<file path="src/rtl/seg_pkg.sv">
// Shared types and constants for the seven-segment scan controller.
package seg_pkg;

    typedef enum logic [1:0] {
        IDLE  = 2'd0,
        BLANK = 2'd1,
        DRIVE = 2'd2
    } scan_state_t;

    localparam logic [6:0] SEG_BLANK = 7'h7F;

    // Active-low g..a patterns for hex digits 0..F
    localparam logic [6:0] HEX_SEG [16] = '{
        7'h40, 7'h79, 7'h24, 7'h30, 7'h19, 7'h12, 7'h02, 7'h78,
        7'h00, 7'h10, 7'h08, 7'h03, 7'h46, 7'h21, 7'h06, 7'h0E
    };

endpackage

</file>
<file path="src/rtl/hex_to_seg7.sv">
// Combinational hex nibble to active-low seven-segment decoder.
module hex_to_seg7
    import seg_pkg::*;
(
    input  logic [3:0] nibble,
    output logic [6:0] seg_c
);

    assign seg_c = HEX_SEG[nibble];

endmodule

</file>
<file path="src/rtl/seg_scan_controller.sv">
// Multiplexed seven-segment scanner with blank/drive phases per digit and
// frame-boundary commit of new display data.
module seg_scan_controller
    import seg_pkg::*;
#(
    parameter int unsigned NUM_DIGITS  = 4,
    parameter int unsigned BLANK_TICKS = 1,
    parameter int unsigned DRIVE_TICKS = 14,
    localparam int unsigned IDX_W = (NUM_DIGITS > 1) ? $clog2(NUM_DIGITS) : 1
) (
    input  logic                    sys_clk,
    input  logic                    reset,
    input  logic                    tick_en,
    input  logic                    enable,
    input  logic                    load_valid,
    input  logic [4*NUM_DIGITS-1:0] load_data,
    input  logic [NUM_DIGITS-1:0]   load_dp,
    output logic                    load_ready,
    output logic [NUM_DIGITS-1:0]   anode_n,
    output logic [6:0]              seg_n,
    output logic                    dp_n,
    output logic [IDX_W-1:0]        digit_idx,
    output logic                    frame_done
);

    localparam int unsigned MAX_TICKS = (BLANK_TICKS > DRIVE_TICKS) ? BLANK_TICKS : DRIVE_TICKS;
    localparam int unsigned CNT_W     = $clog2(MAX_TICKS + 1);

    localparam logic [CNT_W-1:0] BLANK_LAST = CNT_W'(BLANK_TICKS - 1);
    localparam logic [CNT_W-1:0] DRIVE_LAST = CNT_W'(DRIVE_TICKS - 1);
    localparam logic [IDX_W-1:0] IDX_LAST   = IDX_W'(NUM_DIGITS - 1);

    if (NUM_DIGITS < 1 || NUM_DIGITS > 8 || BLANK_TICKS < 1 || DRIVE_TICKS < 1) begin : g_param_check
        $error("seg_scan_controller: illegal NUM_DIGITS/BLANK_TICKS/DRIVE_TICKS");
    end

    scan_state_t             state, state_nxt;
    logic [CNT_W-1:0]        cnt, cnt_nxt;
    logic [IDX_W-1:0]        idx_nxt;
    logic                    frame_nxt;
    logic                    boundary;
    logic [4*NUM_DIGITS-1:0] active_data, pend_data;
    logic [NUM_DIGITS-1:0]   active_dp, pend_dp;
    logic                    pend_flag, pend_nxt;
    logic                    transfer, commit;
    logic [NUM_DIGITS-1:0]   anode_nxt;
    logic [6:0]              seg_nxt;
    logic                    dp_nxt;
    logic [6:0]              seg_dec_c;

    hex_to_seg7 u_hex_to_seg7 (
        .nibble (active_data[{digit_idx, 2'b00} +: 4]),
        .seg_c  (seg_dec_c)
    );

    // Scan sequencing; disable overrides any tick in the same cycle
    always_comb begin
        state_nxt = state;
        cnt_nxt   = cnt;
        idx_nxt   = digit_idx;
        frame_nxt = 1'b0;
        boundary  = 1'b0;
        if (!enable) begin
            state_nxt = IDLE;
            cnt_nxt   = '0;
            idx_nxt   = '0;
        end else begin
            case (state)
                IDLE: begin
                    if (tick_en) begin
                        state_nxt = BLANK;
                        cnt_nxt   = '0;
                        idx_nxt   = '0;
                    end
                end
                BLANK: begin
                    if (tick_en) begin
                        if (cnt == BLANK_LAST) begin
                            cnt_nxt   = '0;
                            state_nxt = DRIVE;
                        end else begin
                            cnt_nxt = CNT_W'(cnt + 1'b1);
                        end
                    end
                end
                DRIVE: begin
                    if (tick_en) begin
                        if (cnt == DRIVE_LAST) begin
                            cnt_nxt   = '0;
                            state_nxt = BLANK;
                            if (digit_idx == IDX_LAST) begin
                                idx_nxt   = '0;
                                frame_nxt = 1'b1;
                                boundary  = 1'b1;
                            end else begin
                                idx_nxt = IDX_W'(digit_idx + 1'b1);
                            end
                        end else begin
                            cnt_nxt = CNT_W'(cnt + 1'b1);
                        end
                    end
                end
                default: begin
                    state_nxt = IDLE;
                    cnt_nxt   = '0;
                    idx_nxt   = '0;
                end
            endcase
        end
    end

    // Handshake and tear-free commit; transfer and commit are mutually exclusive
    always_comb begin
        transfer = load_valid && load_ready;
        commit   = pend_flag && (boundary || state == IDLE);
        pend_nxt = pend_flag;
        if (transfer) begin
            pend_nxt = 1'b1;
        end else if (commit) begin
            pend_nxt = 1'b0;
        end
    end

    // Display drive, registered one cycle behind the scan state
    always_comb begin
        anode_nxt = '1;
        seg_nxt   = SEG_BLANK;
        dp_nxt    = 1'b1;
        if (state == DRIVE) begin
            anode_nxt[digit_idx] = 1'b0;
            seg_nxt              = seg_dec_c;
            dp_nxt               = ~active_dp[digit_idx];
        end
    end

    always_ff @(posedge sys_clk or posedge reset) begin
        if (reset) begin
            state       <= IDLE;
            cnt         <= '0;
            digit_idx   <= '0;
            frame_done  <= 1'b0;
            load_ready  <= 1'b1;
            pend_flag   <= 1'b0;
            pend_data   <= '0;
            pend_dp     <= '0;
            active_data <= '0;
            active_dp   <= '0;
            anode_n     <= '1;
            seg_n       <= SEG_BLANK;
            dp_n        <= 1'b1;
        end else begin
            state      <= state_nxt;
            cnt        <= cnt_nxt;
            digit_idx  <= idx_nxt;
            frame_done <= frame_nxt;
            pend_flag  <= pend_nxt;
            load_ready <= ~pend_nxt;
            if (transfer) begin
                pend_data <= load_data;
                pend_dp   <= load_dp;
            end
            if (commit) begin
                active_data <= pend_data;
                active_dp   <= pend_dp;
            end
            anode_n <= anode_nxt;
            seg_n   <= seg_nxt;
            dp_n    <= dp_nxt;
        end
    end

endmodule

</file>
<file path="config.mk">
export PLATFORM = ihp-sg13g2
export DESIGN_NAME = seg_scan_controller
export DESIGN_NICKNAME = d
export VERILOG_FILES = /design/src/rtl/seg_pkg.sv /design/src/rtl/hex_to_seg7.sv /design/src/rtl/seg_scan_controller.sv
export SDC_FILE = /design/constraint.sdc
export NUM_CORES = 1
export LEC_CHECK = 0
export BUFFER_PORTS_ARGS = -buffer_cell sg13g2_buf_2
export CAP_MARGIN = 20
export CORE_ASPECT_RATIO = 1.25
export CORE_MARGIN = 35
export CORE_UTILIZATION = 30
export CTS_CLUSTER_SIZE = 6
export DETAILED_ROUTE_END_ITERATION = 16
export PLACE_DENSITY_LB_ADDON = 0.1
export SYNTH_ARGS = -nofsm -noshare
export SYNTH_HDL_FRONTEND = slang
export SYNTH_SLANG_ARGS = --single-unit
</file>
<file path="constraint.sdc">
create_clock -name sys_clk -period 3.56 [get_ports sys_clk]
set_input_delay 0.712 -clock sys_clk [delete_from_list [all_inputs] [get_ports sys_clk]]
set_output_delay 0.712 -clock sys_clk [all_outputs]
set_load 0.01 [all_outputs]
</file>
# [Word level (Yosys, flattened, before mapping)]
# Memory sizes are Yosys's and may differ from the RTL's.
# Index checks and enable logic that the tools add are counted.
[word_totals] regBits=63 latchBits=0 ram_bits=0 mem_bits_ro=112 inputBits=25 out_inout_bits=16 word_cells=79 n_memories=1
[classes] add_sub_neg=2 multipliers=0 div_mod_pow=0 order_cmp=3 eq_ne=10 shift=1 n_mux=36 n_bitwise=4 reduce_logical=9
[memory_table] memory="(no name shown)" words=16 width=7 read_ports=1 rd_clocked_by_memory_dff=0 wr=0 line_no="hex_to_seg7.sv:9" text="assign seg_c = HEX_SEG[nibble];"
[op_table] cell="$mux 4" count=7
[op_table] cell="$mux 2" count=11
[op_table] cell="$mux 7" count=3
[op_table] cell="$shiftx 16x5->4" count=1
[op_table] cell="$ne 3x3->1 const B" count=5
[op_table] cell="$pmux 2 s3" count=2
[op_table] cell="$pmux 4 s3" count=1
[op_table] cell="$mux 1" count=10
[op_table] cell="$ge 5x5->1 const B" count=1
[op_table] cell="$not 4->5" count=1
[op_table] cell="$reduce_and 5->1" count=1
[op_table] cell="$add 4x1->4 const B" count=1
[op_table] cell="$eq 2x2->1 const B" count=2
[op_table] cell="$eq 4x4->1 const B" count=1
[op_table] cell="$logic_not 4->1" count=1
[op_table] cell="$not 4->4" count=1
[op_table] cell="$reduce_and 4->1" count=1
[op_table] cell="$logic_and 1x1->1" count=3
[op_table] cell="$lt 2x3->1 const B" count=1
[op_table] cell="$reduce_and 3->1" count=1
[op_table] cell="$add 2x1->2 const B" count=1
[op_table] cell="$bmux 1 s2" count=1
[op_table] cell="$demux 1 s2" count=1
[op_table] cell="$eq 2x1->1 const B" count=1
[op_table] cell="5 further kinds" count=6

# [Depth between registers and ports, before layout]
# Gate-level depths: netlist of the first run.
[logic_depth] ltp_word=11 ltp_mapped=7

# [Cells and area by module]
# Synthesis of the first run repeated with hierarchy kept, for this count alone.
[hier_totals] hier_cells=317 area_unflattened_um2=5850.5
[by_module_without_submodules] module="seg_scan_controller" n_inst=1 cells_per_inst=283 area_each_um2=5502.3
[by_module_without_submodules] module="hex_to_seg7" n_inst=1 cells_per_inst=34 area_each_um2=348.2

# [Worst setup path before layout of the first run]
# Ideal clock, no wire load.
[synth_timing] path_kind="input -> register" from="input port tick_en" to="register active_data[12]" setup_time_ns=0.118 arrival_time_ns=1.250 required_time_ns=3.442 setup_slack_ns=2.192 cell_stages=5 n_path_buf=1 path_cell_list="nand2_1 > nor4_2 > o21ai_1 > buf_4 > mux2_1"
[synth_between] elab_chain_cells=5
[synth_lines] element="start, declared" line_no="seg_scan_controller.sv:13" text="input logic tick_en,"
[synth_lines] element="$mux 1" line_no="seg_scan_controller.sv:87" text="if (tick_en) begin"
[synth_lines] element="$mux 1" line_no="seg_scan_controller.sv:68" text="case (state)"
[synth_lines] element="$mux 1" line_no="seg_scan_controller.sv:63" text="if (!enable) begin"
[synth_lines] element="named net boundary" line_no="seg_scan_controller.sv:41" text="logic boundary;"
[synth_lines] element="$logic_or 1x1->1" line_no="seg_scan_controller.sv:115" text="commit = pend_flag && (boundary || state == IDLE);"
[synth_lines] element="$logic_and 1x1->1" line_no="seg_scan_controller.sv:115"
[synth_lines] element="end signal, assigned" line_no="seg_scan_controller.sv:163" text="active_data <= pend_data;"
[synth_lines] element="end, declared" line_no="seg_scan_controller.sv:42" text="logic [4*NUM_DIGITS-1:0] active_data, pend_data;"
# The timed path passes the listed nets, and every way through them passes these cells.
# A chain may end at the register's enable or synchronous reset.

# [Worst setup path in the final report of the first run]
[layout_timing] from="register digit_idx[0]" to="register active_data[3]"
[layout_between] elab_chain_cells=8
[layout_lines] element="start, declared" line_no="seg_scan_controller.sv:22" text="output logic [IDX_W-1:0] digit_idx,"
[layout_lines] element="start signal, assigned" line_no="seg_scan_controller.sv:154" text="digit_idx <= idx_nxt;"
[layout_lines] element="$eq 2x2->1" line_no="seg_scan_controller.sv:91" text="if (digit_idx == IDX_LAST) begin"
[layout_lines] element="$mux 1" line_no="seg_scan_controller.sv:91"
[layout_lines] element="$mux 1" line_no="seg_scan_controller.sv:88" text="if (cnt == DRIVE_LAST) begin"
[layout_lines] element="$mux 1" line_no="seg_scan_controller.sv:87"
[layout_lines] element="$mux 1" line_no="seg_scan_controller.sv:68"
[layout_lines] element="$mux 1" line_no="seg_scan_controller.sv:63"
[layout_lines] element="named net boundary" line_no="seg_scan_controller.sv:41"
[layout_lines] element="$logic_or 1x1->1" line_no="seg_scan_controller.sv:115"
[layout_lines] element="$logic_and 1x1->1" line_no="seg_scan_controller.sv:115"
# The timed path passes the listed nets, and every way through them passes these cells.

==> flow_summary.json, run 1 <==
{
  "gr-total-overflow": 0,
  "p_leak_nw": 671,
  "ir_drop_mv": 3.99,
  "drt_pre_antenna_iters": 4,
  "hold_buffers": 0,
  "fanout_violations": 1,
  "postRouteAntennaNets": 0,
  "core.rowCount": 37,
  "worstPathArrival_ps": 1880,
  "max_freq_mhz": 585,
  "end_kind": "flop",
  "worstSetupPathType": "flop to flop",
  "avgViaCountPerCell": 5.97,
  "insertion_delay_ps": 290,
  "cts_tree": "done",
  "period_minus_slack_ps": 1710,
  "wire_per_inst_um": 29.9,
  "final_net_count": 325,
  "final.period_utilization_pct": 48.1,
  "dp.cells": 281,
  "cts_buffers": 17,
  "die_h_um": 216,
  "tapCellCount": 0,
  "cts_resized": 0,
  "slew_viol_final": 0,
  "ys_seq_area_share_pct": 60.0,
  "clockBufferDepth": 2,
  "die_w_um": 187,
  "start_util_pct": 31.5,
  "synth-warning-count": 1,
  "status": "complete, but fails checks",
  "rsz0062_at_grt": "no",
  "yosysTopAreaCellShare_pct": 60.0,
  "clock_sinks": 63,
  "grt_first_pass_wirelength_um": 13500,
  "hold_slack_ps": 313,
  "syn_nets": 258,
  "synth_area_per_cell_um2": 22.1,
  "die-area_mm2": 0.0405,
  "netlist_area_mm2": 0.00515,
  "place_hpwl_um": 6850,
  "worst_ep_required_time_ps": 3730,
  "pwr_density_cell_mw_per_mm2": 399,
  "io_pins": 41,
  "finalSetupViolCount": 0,
  "port_buffers": 40,
  "timing.slew.headroom_pct": 77.9,
  "tightest_slew_ps": 553,
  "coreArea_mm2": 0.0163,
  "ys_ff_latch": 63,
  "cts_setup_buffers": 0,
  "antenna_cells": 0,
  "drv_cap": 0,
  "yosys.area.top_type": "dfrbpq_1",
  "grt_pass1_vias": 1969,
  "grt_usage_pct": 3.14,
  "violations": "fanout limit",
  "synth_cells": 233,
  "clock_skew_ps": 5.38,
  "drive_gt1_share_pct": 21.1,
  "drt_iter0_drc": 65,
  "syn2layout_area_growth_pct": 21.8,
  "worstSetupStartpointType": "flop",
  "finalPower_mw": 2.50,
  "hold_viol_final": 0,
  "setup_tns_ps": 0,
  "yosysUniqueCellTypes": 32,
  "grt_max_degree": 17,
  "layout_common_cells": "dfrbpq_1, mux2_1, buf_2, inv_1, buf_1",
  "cts.htree.levels": 4,
  "synthTopCellsByArea": "dfrbpq_1, mux2_1, mux4_1, inv_1, o21ai_1",
  "root_buffer": "buf_8",
  "antenna_found_initial": 0,
  "hold_class": "flop to flop",
  "final_common_cell": "dfrbpq_1",
  "clk_pin_slew_ps": 30,
  "finalWeightedCongestion": 0.500,
  "wl_um": 8950,
  "final_cells": 299,
  "drc_errors": 0,
  "crit_path_max_fanout": 8,
  "num_vias": 1786
}
==> routing by layer <==
metal	vias to the layer above	global-route usage, %	wire length (um)	part of all wire (%)
Metal4	0	0	73	0.82
Metal5	-	0	0	0
Metal3	19	5.50	4320	48
Metal1	994	-	-	-
Metal2	773	7.18	4560	51
==> metrics by stage <==
step                utilization, %  cell area [um^2]  worst slack (ps)
floorplan                        -              5150              1540
global placement              33.8              5510              1550
detailed placement            33.8              5510              1530
CTS                           38.4              6270              1810
global route                  38.4              6270              1710
finish                        38.4              6270              1850
==> cells in the mapped netlist <==
| cell type | n |
|---|---|
| a21o_1 | 2 |
| a21oi_1 | 10 |
| a221oi_1 | 5 |
| a22oi_1 | 1 |
| and2_1 | 6 |
| and3_1 | 2 |
| buf_1 | 4 |
| buf_2 | 4 |
| buf_4 | 2 |
| buf_8 | 2 |
| dfrbpq_1 | 63 |
| inv_1 | 25 |
| inv_4 | 1 |
| mux2_1 | 41 |
| mux4_1 | 5 |
| nand2_1 | 11 |
| nand2_2 | 2 |
| nand2b_1 | 1 |
| nand3_1 | 3 |
| nand3b_1 | 1 |
| nand4_1 | 2 |
| nor2_1 | 7 |
| nor2b_1 | 3 |
| nor2b_2 | 1 |
| nor3_1 | 8 |
| nor4_1 | 3 |
| nor4_2 | 1 |
| o21ai_1 | 13 |
| or2_1 | 1 |
| or2_2 | 1 |
| xnor2_1 | 1 |
| xor2_1 | 1 |
==> layout make-up <==
type	instances	area, um^2
clock buffer	17	749
clock inverter	1	5.44
timing repair buffer	60	508
fill	1009	10000
sequential	63	3090
multi-input combinational	132	1770
inverter	26	147
==> worst max-delay path, cell delays in order (launching register included) <==
cell	delay, ps
dfrbpq_1	290
buf_1	270
nand2_1	130
nor4_2	150
o21ai_1	320
buf_1	250
mux2_1	170
==> cell families after synthesis <==
| group | Yosys count | synth area share (%) |
|---|---|---|
| XOR/XNOR | 2 | 0.564 |
| AND/OR/NAND/NOR | 53 | 9.52 |
| flip-flops | 63 | 60.0 |
| buffers and inverters | 38 | 5.61 |
| multiplexers | 46 | 18.2 |
| AO/OA/AOI/OAI | 31 | 6.17 |
==> flip-flops by register name, summed over array words and instances, names as in the netlist, 4 cells and up <==
name and count:
anode_n 4, seg_n 7, active_dp 4, pend_data 16, cnt 4, active_data 16
pend_dp 4
==> final timing paths <==
| path | start | to | slack, ps | depth (start not counted) |
|---|---|---|---|---|
| setup / recovery | digit_idx[0] | active_data[3] | 1850 | 6 |
| hold reg to reg | pend_dp[0] | pend_dp[0] | 310 | 1 |
| setup reg to reg | digit_idx[0] | active_data[3] | 1850 | 6 |
| min in group asynchronous | reset | frame_done | 760 | 2 |
| max in group asynchronous | reset | pend_data[6] | 2090 | 5 |
| hold / removal | pend_dp[0] | pend_dp[0] | 310 | 1 |
==> power by group <==
group	internal [mW]	switching, mW
clock network	0.671	0.250
logic	0.181	0.137
registers	1.20	0.0625
Note: power is estimated with default switching activity, not from simulation.
==> inputs of run 2 (changes only) <==
--- a/config.mk
+++ b/config.mk
@@ -5,6 +5,7 @@
 export SDC_FILE = /design/constraint.sdc
 export NUM_CORES = 1
 export LEC_CHECK = 0
+export ABC_AREA = 1
 export BUFFER_PORTS_ARGS = -buffer_cell sg13g2_buf_2
 export CAP_MARGIN = 20
 export CORE_ASPECT_RATIO = 1.25
==> constraint.sdc (replaced) <==
create_clock -name sys_clk -period 1.6 [get_ports sys_clk]
set_input_delay 0.32 -clock sys_clk [delete_from_list [all_inputs] [get_ports sys_clk]]
set_output_delay 0.32 -clock sys_clk [all_outputs]
set_load 0.01 [all_outputs]
==> run 2 against run 1 <==
  * The flow still finishes with violations (fanout limit)
  * Clock power rose by 120%
  * Largest power group unchanged
  * Worst setup slack got worse by 1600 ps
  * Sequential power rose to 2.6 times the previous value
  * Clock skew is essentially flat
  * Combinational power rose to 4.6 times the previous value
  * Largest cell class unchanged
  * Highest routed layer unchanged
  * Via count grew 15%
  * Count of clock-buffer cells in the layout unchanged
  * Core utilization decreased by 0.64 points
==> flow_summary.json, run 2 <==
{
  "grt_usage_pct": 3.30,
  "worstSetupPathType": "flop to flop",
  "layout_common_cells": "dfrbpq_1, inv_1, nand2_1, buf_2, o21ai_1",
  "insertion_delay_ps": 290,
  "cp_cell_sequence": "buf_1 > nor2_1 > nand2_1 > o21ai_1 > nor2_1 > inv_1 > nor2_1 > nor2b_1 > nor2_1",
  "yosysUniqueCellTypes": 24,
  "finalWeightedCongestion": 0.501,
  "synth_area_per_cell_um2": 17.1,
  "drt_pre_antenna_iters": 4,
  "gr-total-overflow": 0,
  "violations": "fanout limit",
  "hold_viol_final": 0,
  "cp_slowest_cell": "dfrbpq_1",
  "drive_gt1_share_pct": 18.3,
  "ys_ff_latch": 63,
  "period_minus_slack_ps": 1320,
  "final.period_utilization_pct": 82.7,
  "wl_um": 9290,
  "cts_buffers": 17,
  "syn_nets": 330,
  "root_buffer": "buf_8",
  "end_kind": "flop",
  "drv_cap": 0,
  "cts_resized": 0,
  "crit_path_max_fanout": 7,
  "die_h_um": 217,
  "cts_tree": "done",
  "wire_per_inst_um": 24.6,
  "postRouteAntennaNets": 0,
  "seq_power_share_pct": 48.3,
  "grt_max_degree": 17,
  "ys_seq_area_share_pct": 59.2,
  "fill_cells": 1074,
  "setup_tns_ps": 0,
  "io_pins": 41,
  "final_cells": 378,
  "drc_errors": 0,
  "p_leak_nw": 696,
  "rsz0062_at_grt": "no",
  "max_freq_mhz": 756,
  "fanout_violations": 1,
  "hold_slack_ps": 222,
  "worstSetupStartpointType": "flop",
  "cts.htree.levels": 4,
  "antenna_found_initial": 0,
  "worstPathArrival_ps": 1490,
  "yosys.area.top_type": "dfrbpq_1",
  "start_util_pct": 30.8,
  "coreArea_mm2": 0.0169,
  "grt_first_pass_wirelength_um": 14800,
  "clk_pin_slew_ps": 30,
  "worst_ep_required_time_ps": 1770,
  "final_net_count": 404,
  "yosysTopAreaCellShare_pct": 59.2,
  "finalPower_mw": 6.79,
  "min-delay-start": "load_dp[1]",
  "clock_sinks": 63,
  "ir_drop_mv": 18.8,
  "reg_top3": "active_data (16), pend_data (16), seg_n (7)",
  "clock_skew_ps": 5.36,
  "clockBufferDepth": 2,
  "clkPwrFrac_pct": 30.1,
  "antenna_cells": 0,
  "die-area_mm2": 0.0408,
  "p_int_mw": 5.18,
  "finalSetupViolCount": 0,
  "pre_cts_ws_ps": 258,
  "drt_iter0_drc": 50,
  "grt_pass1_vias": 2238,
  "hold_class": "primary input to flop",
  "synth_cells": 305,
  "p_sw_share_pct": 23.7,
  "synth_most_common_cell": "dfrbpq_1",
  "cts_setup_buffers": 0,
  "slew_viol_final": 0,
  "seqCellArea_mm2": 0.00309,
  "cp.buffers_inverters": 2,
  "cpPeakStageDelay_ps": 240,
  "synth-warning-count": 1,
  "place_hpwl_um": 7380,
  "synthTopCellsByArea": "dfrbpq_1, nand2_1, mux2_1, inv_1, o21ai_1",
  "tightest_slew_ps": 246,
  "p_comb_share_pct": 21.5,
  "num_vias": 2057,
  "fin_ws_ps": 276,
  "setup.worst_path.start": "digit_idx[0]",
  "syn2layout_area_growth_pct": 22.5,
  "power.switching_mw": 1.61,
  "worst_path_most_repeated_cell": "nor2_1",
  "status": "complete, but fails checks",
  "synthFlopType": "dfrbpq_1",
  "tapCellCount": 0,
  "core.rowCount": 38,
  "pwr_density_cell_mw_per_mm2": 1060,
  "port_buffers": 40,
  "timing.slew.headroom_pct": 90.2,
  "r2r-start": "digit_idx[0]",
  "die_w_um": 188,
  "final_common_cell": "dfrbpq_1",
  "netlist_area_mm2": 0.00521,
  "dp.cells": 360,
  "multi_input_area_mm2": 0.00168,
  "critical_path.top_delay_family": "simple AND/OR/NAND/NOR gates",
  "synth_common_cells": "dfrbpq_1, inv_1, nand2_1",
  "hold_buffers": 0,
  "avgViaCountPerCell": 5.44
}
==> run 2: changes by cell type in the layout (fill, tap and decap cells not counted), moves of 7 or more <==
cell / change
nor2b_1: +7
o21ai_1: +16
inv_1: +29
nand3_1: +7
nand2_1: +40
mux2_1: -21
nor2_1: +17
==> run 2: kinds of logic (layout without fill, tap and decap cells) <==
group | count (synthesis) | in the layout | synth area share [%]
AO/OA/AOI/OAI | 43 | 43 | 7.66
multiplexers | 20 | 20 | 6.96
flip-flops | 63 | 63 | 59.2
AND/OR/NAND/NOR | 113 | 113 | 17.6
buffers and inverters | 66 | 139 | 8.53
==> run 2: through the flow <==
step / cell area (um^2) / util [%]
6_report: 6380 / 37.8
5_1_grt: 6380 / 37.8
4_1_cts: 6380 / 37.8
3_5_place_dp: 5630 / 33.3
3_3_place_gp: 5630 / 33.3
2_1_floorplan: 5210 / -
==> run 2: power by group through the flow <==
stage / Combinational (mW) / Sequential [mW] / Clock, mW
floorplan: 1.17 / 3.22 / 0
global placement: 1.49 / 3.32 / 0
detailed placement: 1.49 / 3.31 / 0
CTS: 1.50 / 3.30 / 2.09
global route: 1.70 / 3.35 / 2.15
finish: 1.46 / 3.28 / 2.05
==> run 2: area by class of cell <==
type,count,area share (%)
multi-input combinational,176,26.3
sequential,63,48.4
inverter,58,5.12
clock buffer,17,11.7
timing repair buffer,63,8.36
clock inverter,1,0.0853
==> run 2: path summary, 6_finish.rpt <==
path                                        to  slack (ps)  depth (start not counted)
worst max-delay path                  seg_n[5]         280                          9
max in group asynchronous       active_data[0]         860                          4
worst max register to register        seg_n[5]         280                          9
worst min register to register    active_dp[0]         290                          2
min in group asynchronous        pend_data[11]         290                          2
worst min-delay path                pend_dp[1]         220                          2
==> run 2: metal layers <==
layer / wire length (um) / vias to the layer above / global-route usage [%]
Metal5: 0 / - / 0
Metal4: 80 / 0 / 0
Metal3: 4690 / 11 / 5.93
Metal2: 4510 / 887 / 7.39
Metal1: - / 1159 / -
==> inputs of run 3 (changes only) <==
--- a/config.mk
+++ b/config.mk
@@ -5,7 +5,7 @@
 export SDC_FILE = /design/constraint.sdc
 export NUM_CORES = 1
 export LEC_CHECK = 0
-export ABC_AREA = 1
+export ABC_AREA = 0
 export BUFFER_PORTS_ARGS = -buffer_cell sg13g2_buf_2
 export CAP_MARGIN = 20
 export CORE_ASPECT_RATIO = 1.25
==> constraint.sdc (replaced) <==
create_clock -name sys_clk -period 1.2 [get_ports sys_clk]
set_input_delay 0.24 -clock sys_clk [delete_from_list [all_inputs] [get_ports sys_clk]]
set_output_delay 0.24 -clock sys_clk [all_outputs]
set_load 0.01 [all_outputs]
==> run 3 against run 2 <==
  * The flow still finishes with violations (fanout limit)
  * Via count decreased by 9.7%
  * Count of clock-buffer cells in the layout unchanged
  * Global-route usage decreased by 0.19 points
  * Maximum frequency increased by 16%
  * Critical path depth decreased by 3
  * Die area decreased by 0.82%
  * Critical path type unchanged
  * Critical endpoint is now seg_n[3]
  * Largest cell class unchanged
  * Largest power group unchanged
==> flow_summary.json, run 3 (synthesis results as in run 1) <==
{
  "grt_pass1_vias": 2004,
  "end_kind": "flop",
  "hold_slack_ps": 139,
  "power.switching_mw": 1.31,
  "seqCellArea_mm2": 0.00309,
  "worstPathArrival_ps": 1290,
  "fill_cells": 998,
  "die_w_um": 187,
  "start_util_pct": 31.5,
  "timing.slew.headroom_pct": 90.8,
  "rrSetupSlack_ps": 60,
  "num_vias": 1858,
  "drt_iter0_drc": 40,
  "fanout_violations": 1,
  "ir_drop_mv": 13.3,
  "wire_per_inst_um": 28.2,
  "pwr_density_cell_mw_per_mm2": 1140,
  "io_pins": 41,
  "grt_usage_pct": 3.11,
  "seq_power_share_pct": 50.0,
  "grtUsagemetal2_pct": 7.11,
  "final.period_utilization_pct": 95.0,
  "root_buffer": "buf_8",
  "period_minus_slack_ps": 1140,
  "clock_skew_ps": 9.12,
  "final_common_cell": "dfrbpq_1",
  "p_sw_share_pct": 17.6,
  "worst_ep_required_time_ps": 1340,
  "coreArea_mm2": 0.0163,
  "cts.htree.levels": 4,
  "die-area_mm2": 0.0405,
  "final_net_count": 344,
  "antenna_found_initial": 0,
  "layout_common_cells": "dfrbpq_1, buf_2, mux2_1, buf_1, inv_1",
  "finalWeightedCongestion": 0.502,
  "drt_pre_antenna_iters": 4,
  "insertion_delay_ps": 290,
  "hold_viol_final": 0,
  "syn2layout_area_growth_pct": 26.8,
  "place_hpwl_um": 7060,
  "die_h_um": 216,
  "rr_endpoint": "seg_n[3]",
  "crit_path_max_fanout": 5,
  "r2r-start": "digit_idx[0]",
  "tightest_slew_ps": 232,
  "min-delay-start": "load_data[0]",
  "max_freq_mhz": 877,
  "tapCellCount": 0,
  "p_leak_nw": 658,
  "rr_worst_depth": 6,
  "slew_viol_final": 0,
  "clockBufferDepth": 2,
  "reg_top3": "active_data (16), pend_data (16), seg_n (7)",
  "drive_gt1_share_pct": 24.5,
  "drv_cap": 0,
  "avgViaCountPerCell": 5.84,
  "postRouteAntennaNets": 0,
  "grt.metal3_usage_pct": 5.43,
  "antenna_cells": 0,
  "hold_depth": 2,
  "p_comb_share_pct": 13.6,
  "cts_buffers": 17,
  "grt_max_degree": 17,
  "design_area_mm2": 0.00653,
  "hold_class": "primary input to flop",
  "fin_util_pct": 40.0,
  "violations": "fanout limit",
  "p_int_mw": 6.14,
  "port_buffers": 40,
  "clock_sinks": 63,
  "finalSetupViolCount": 0,
  "hold_buffers": 0,
  "cts_tree": "done",
  "clkPwrFrac_pct": 36.4,
  "use_metal4_pct": 0,
  "busiest_layer": "Metal2",
  "status": "complete, but fails checks",
  "place_area_mm2": 0.00573,
  "rsz0062_at_grt": "yes",
  "worstSetupPathType": "flop to flop",
  "multi_input_area_mm2": 0.00177,
  "drc_errors": 0,
  "core.rowCount": 37,
  "worstSetupStartpointType": "flop",
  "gr-total-overflow": 0,
  "clk_pin_slew_ps": 30,
  "wl_um": 8960,
  "grt_first_pass_wirelength_um": 13600,
  "min_to": "pend_data[0]"
}
[run 3: timing repair]
action                     CTS  global route
setup endpoints to repair    0            16
gates resized for setup      0             6
setup buffers                0             3
[run 3: layout make-up]
cell class,count,area share [%]
inverters,26,2.28
clock buffers,17,11.5
flip-flops and latches,63,47.3
clock inverters,1,0.0834
repair buffers,79,11.6
multi-input cells,132,27.2
[run 3: critical path, stage by stage (launching register included)]
cell      delay (ps)
dfrbpq_2         200
buf_8            100
mux4_1           280
buf_1            110
and2_1           100
and2_1            80
nor4_1           130
[run 3: how the worst max path moves through the flow]
stage / to / slack [ps] / from
6_report: seg_n[3] / 60 / digit_idx[0]
5_1_grt: seg_n[3] / -1 / digit_idx[0]
4_1_cts: active_data[11] / 50 / cnt[0]
3_5_place_dp: active_data[11] / 50 / tick_en
3_3_place_gp: active_data[11] / 60 / tick_en
2_1_floorplan: seg_n[3] / 110 / digit_idx[0]
[run 3: layer usage]
metal | share of wire, % | vias to the layer above | routed length, um
Metal1 | - | 1035 | -
Metal2 | 52 | 812 | 4620
Metal3 | 48 | 11 | 4290
Metal4 | 0.48 | 0 | 43
Metal5 | 0 | - | 0
[run 3: power by group through the flow]
stage	clock, mW	combinational (mW)	sequential (mW)
after global routing	2.85	1.12	3.78
after global placement	0	0.995	3.77
final	2.71	1.01	3.73
after detailed placement	0	0.999	3.77
after floorplan	0	0.803	3.69
after CTS	2.77	1.00	3.75
[run 3: metrics by stage]
stage / setup slack (ps) / instances / setup TNS, ps / power, mW
3_3_place_gp: 57.3 / 296 / 0 / 4.76
3_5_place_dp: 48.9 / 297 / 0 / 4.77
4_1_cts: 48.7 / 315 / 0 / 7.52
6_report: 59.7 / 318 / 0 / 7.45
5_1_grt: -1.47 / 318 / -2.58 / 7.75
2_1_floorplan: 112 / 233 / 0 / 4.49
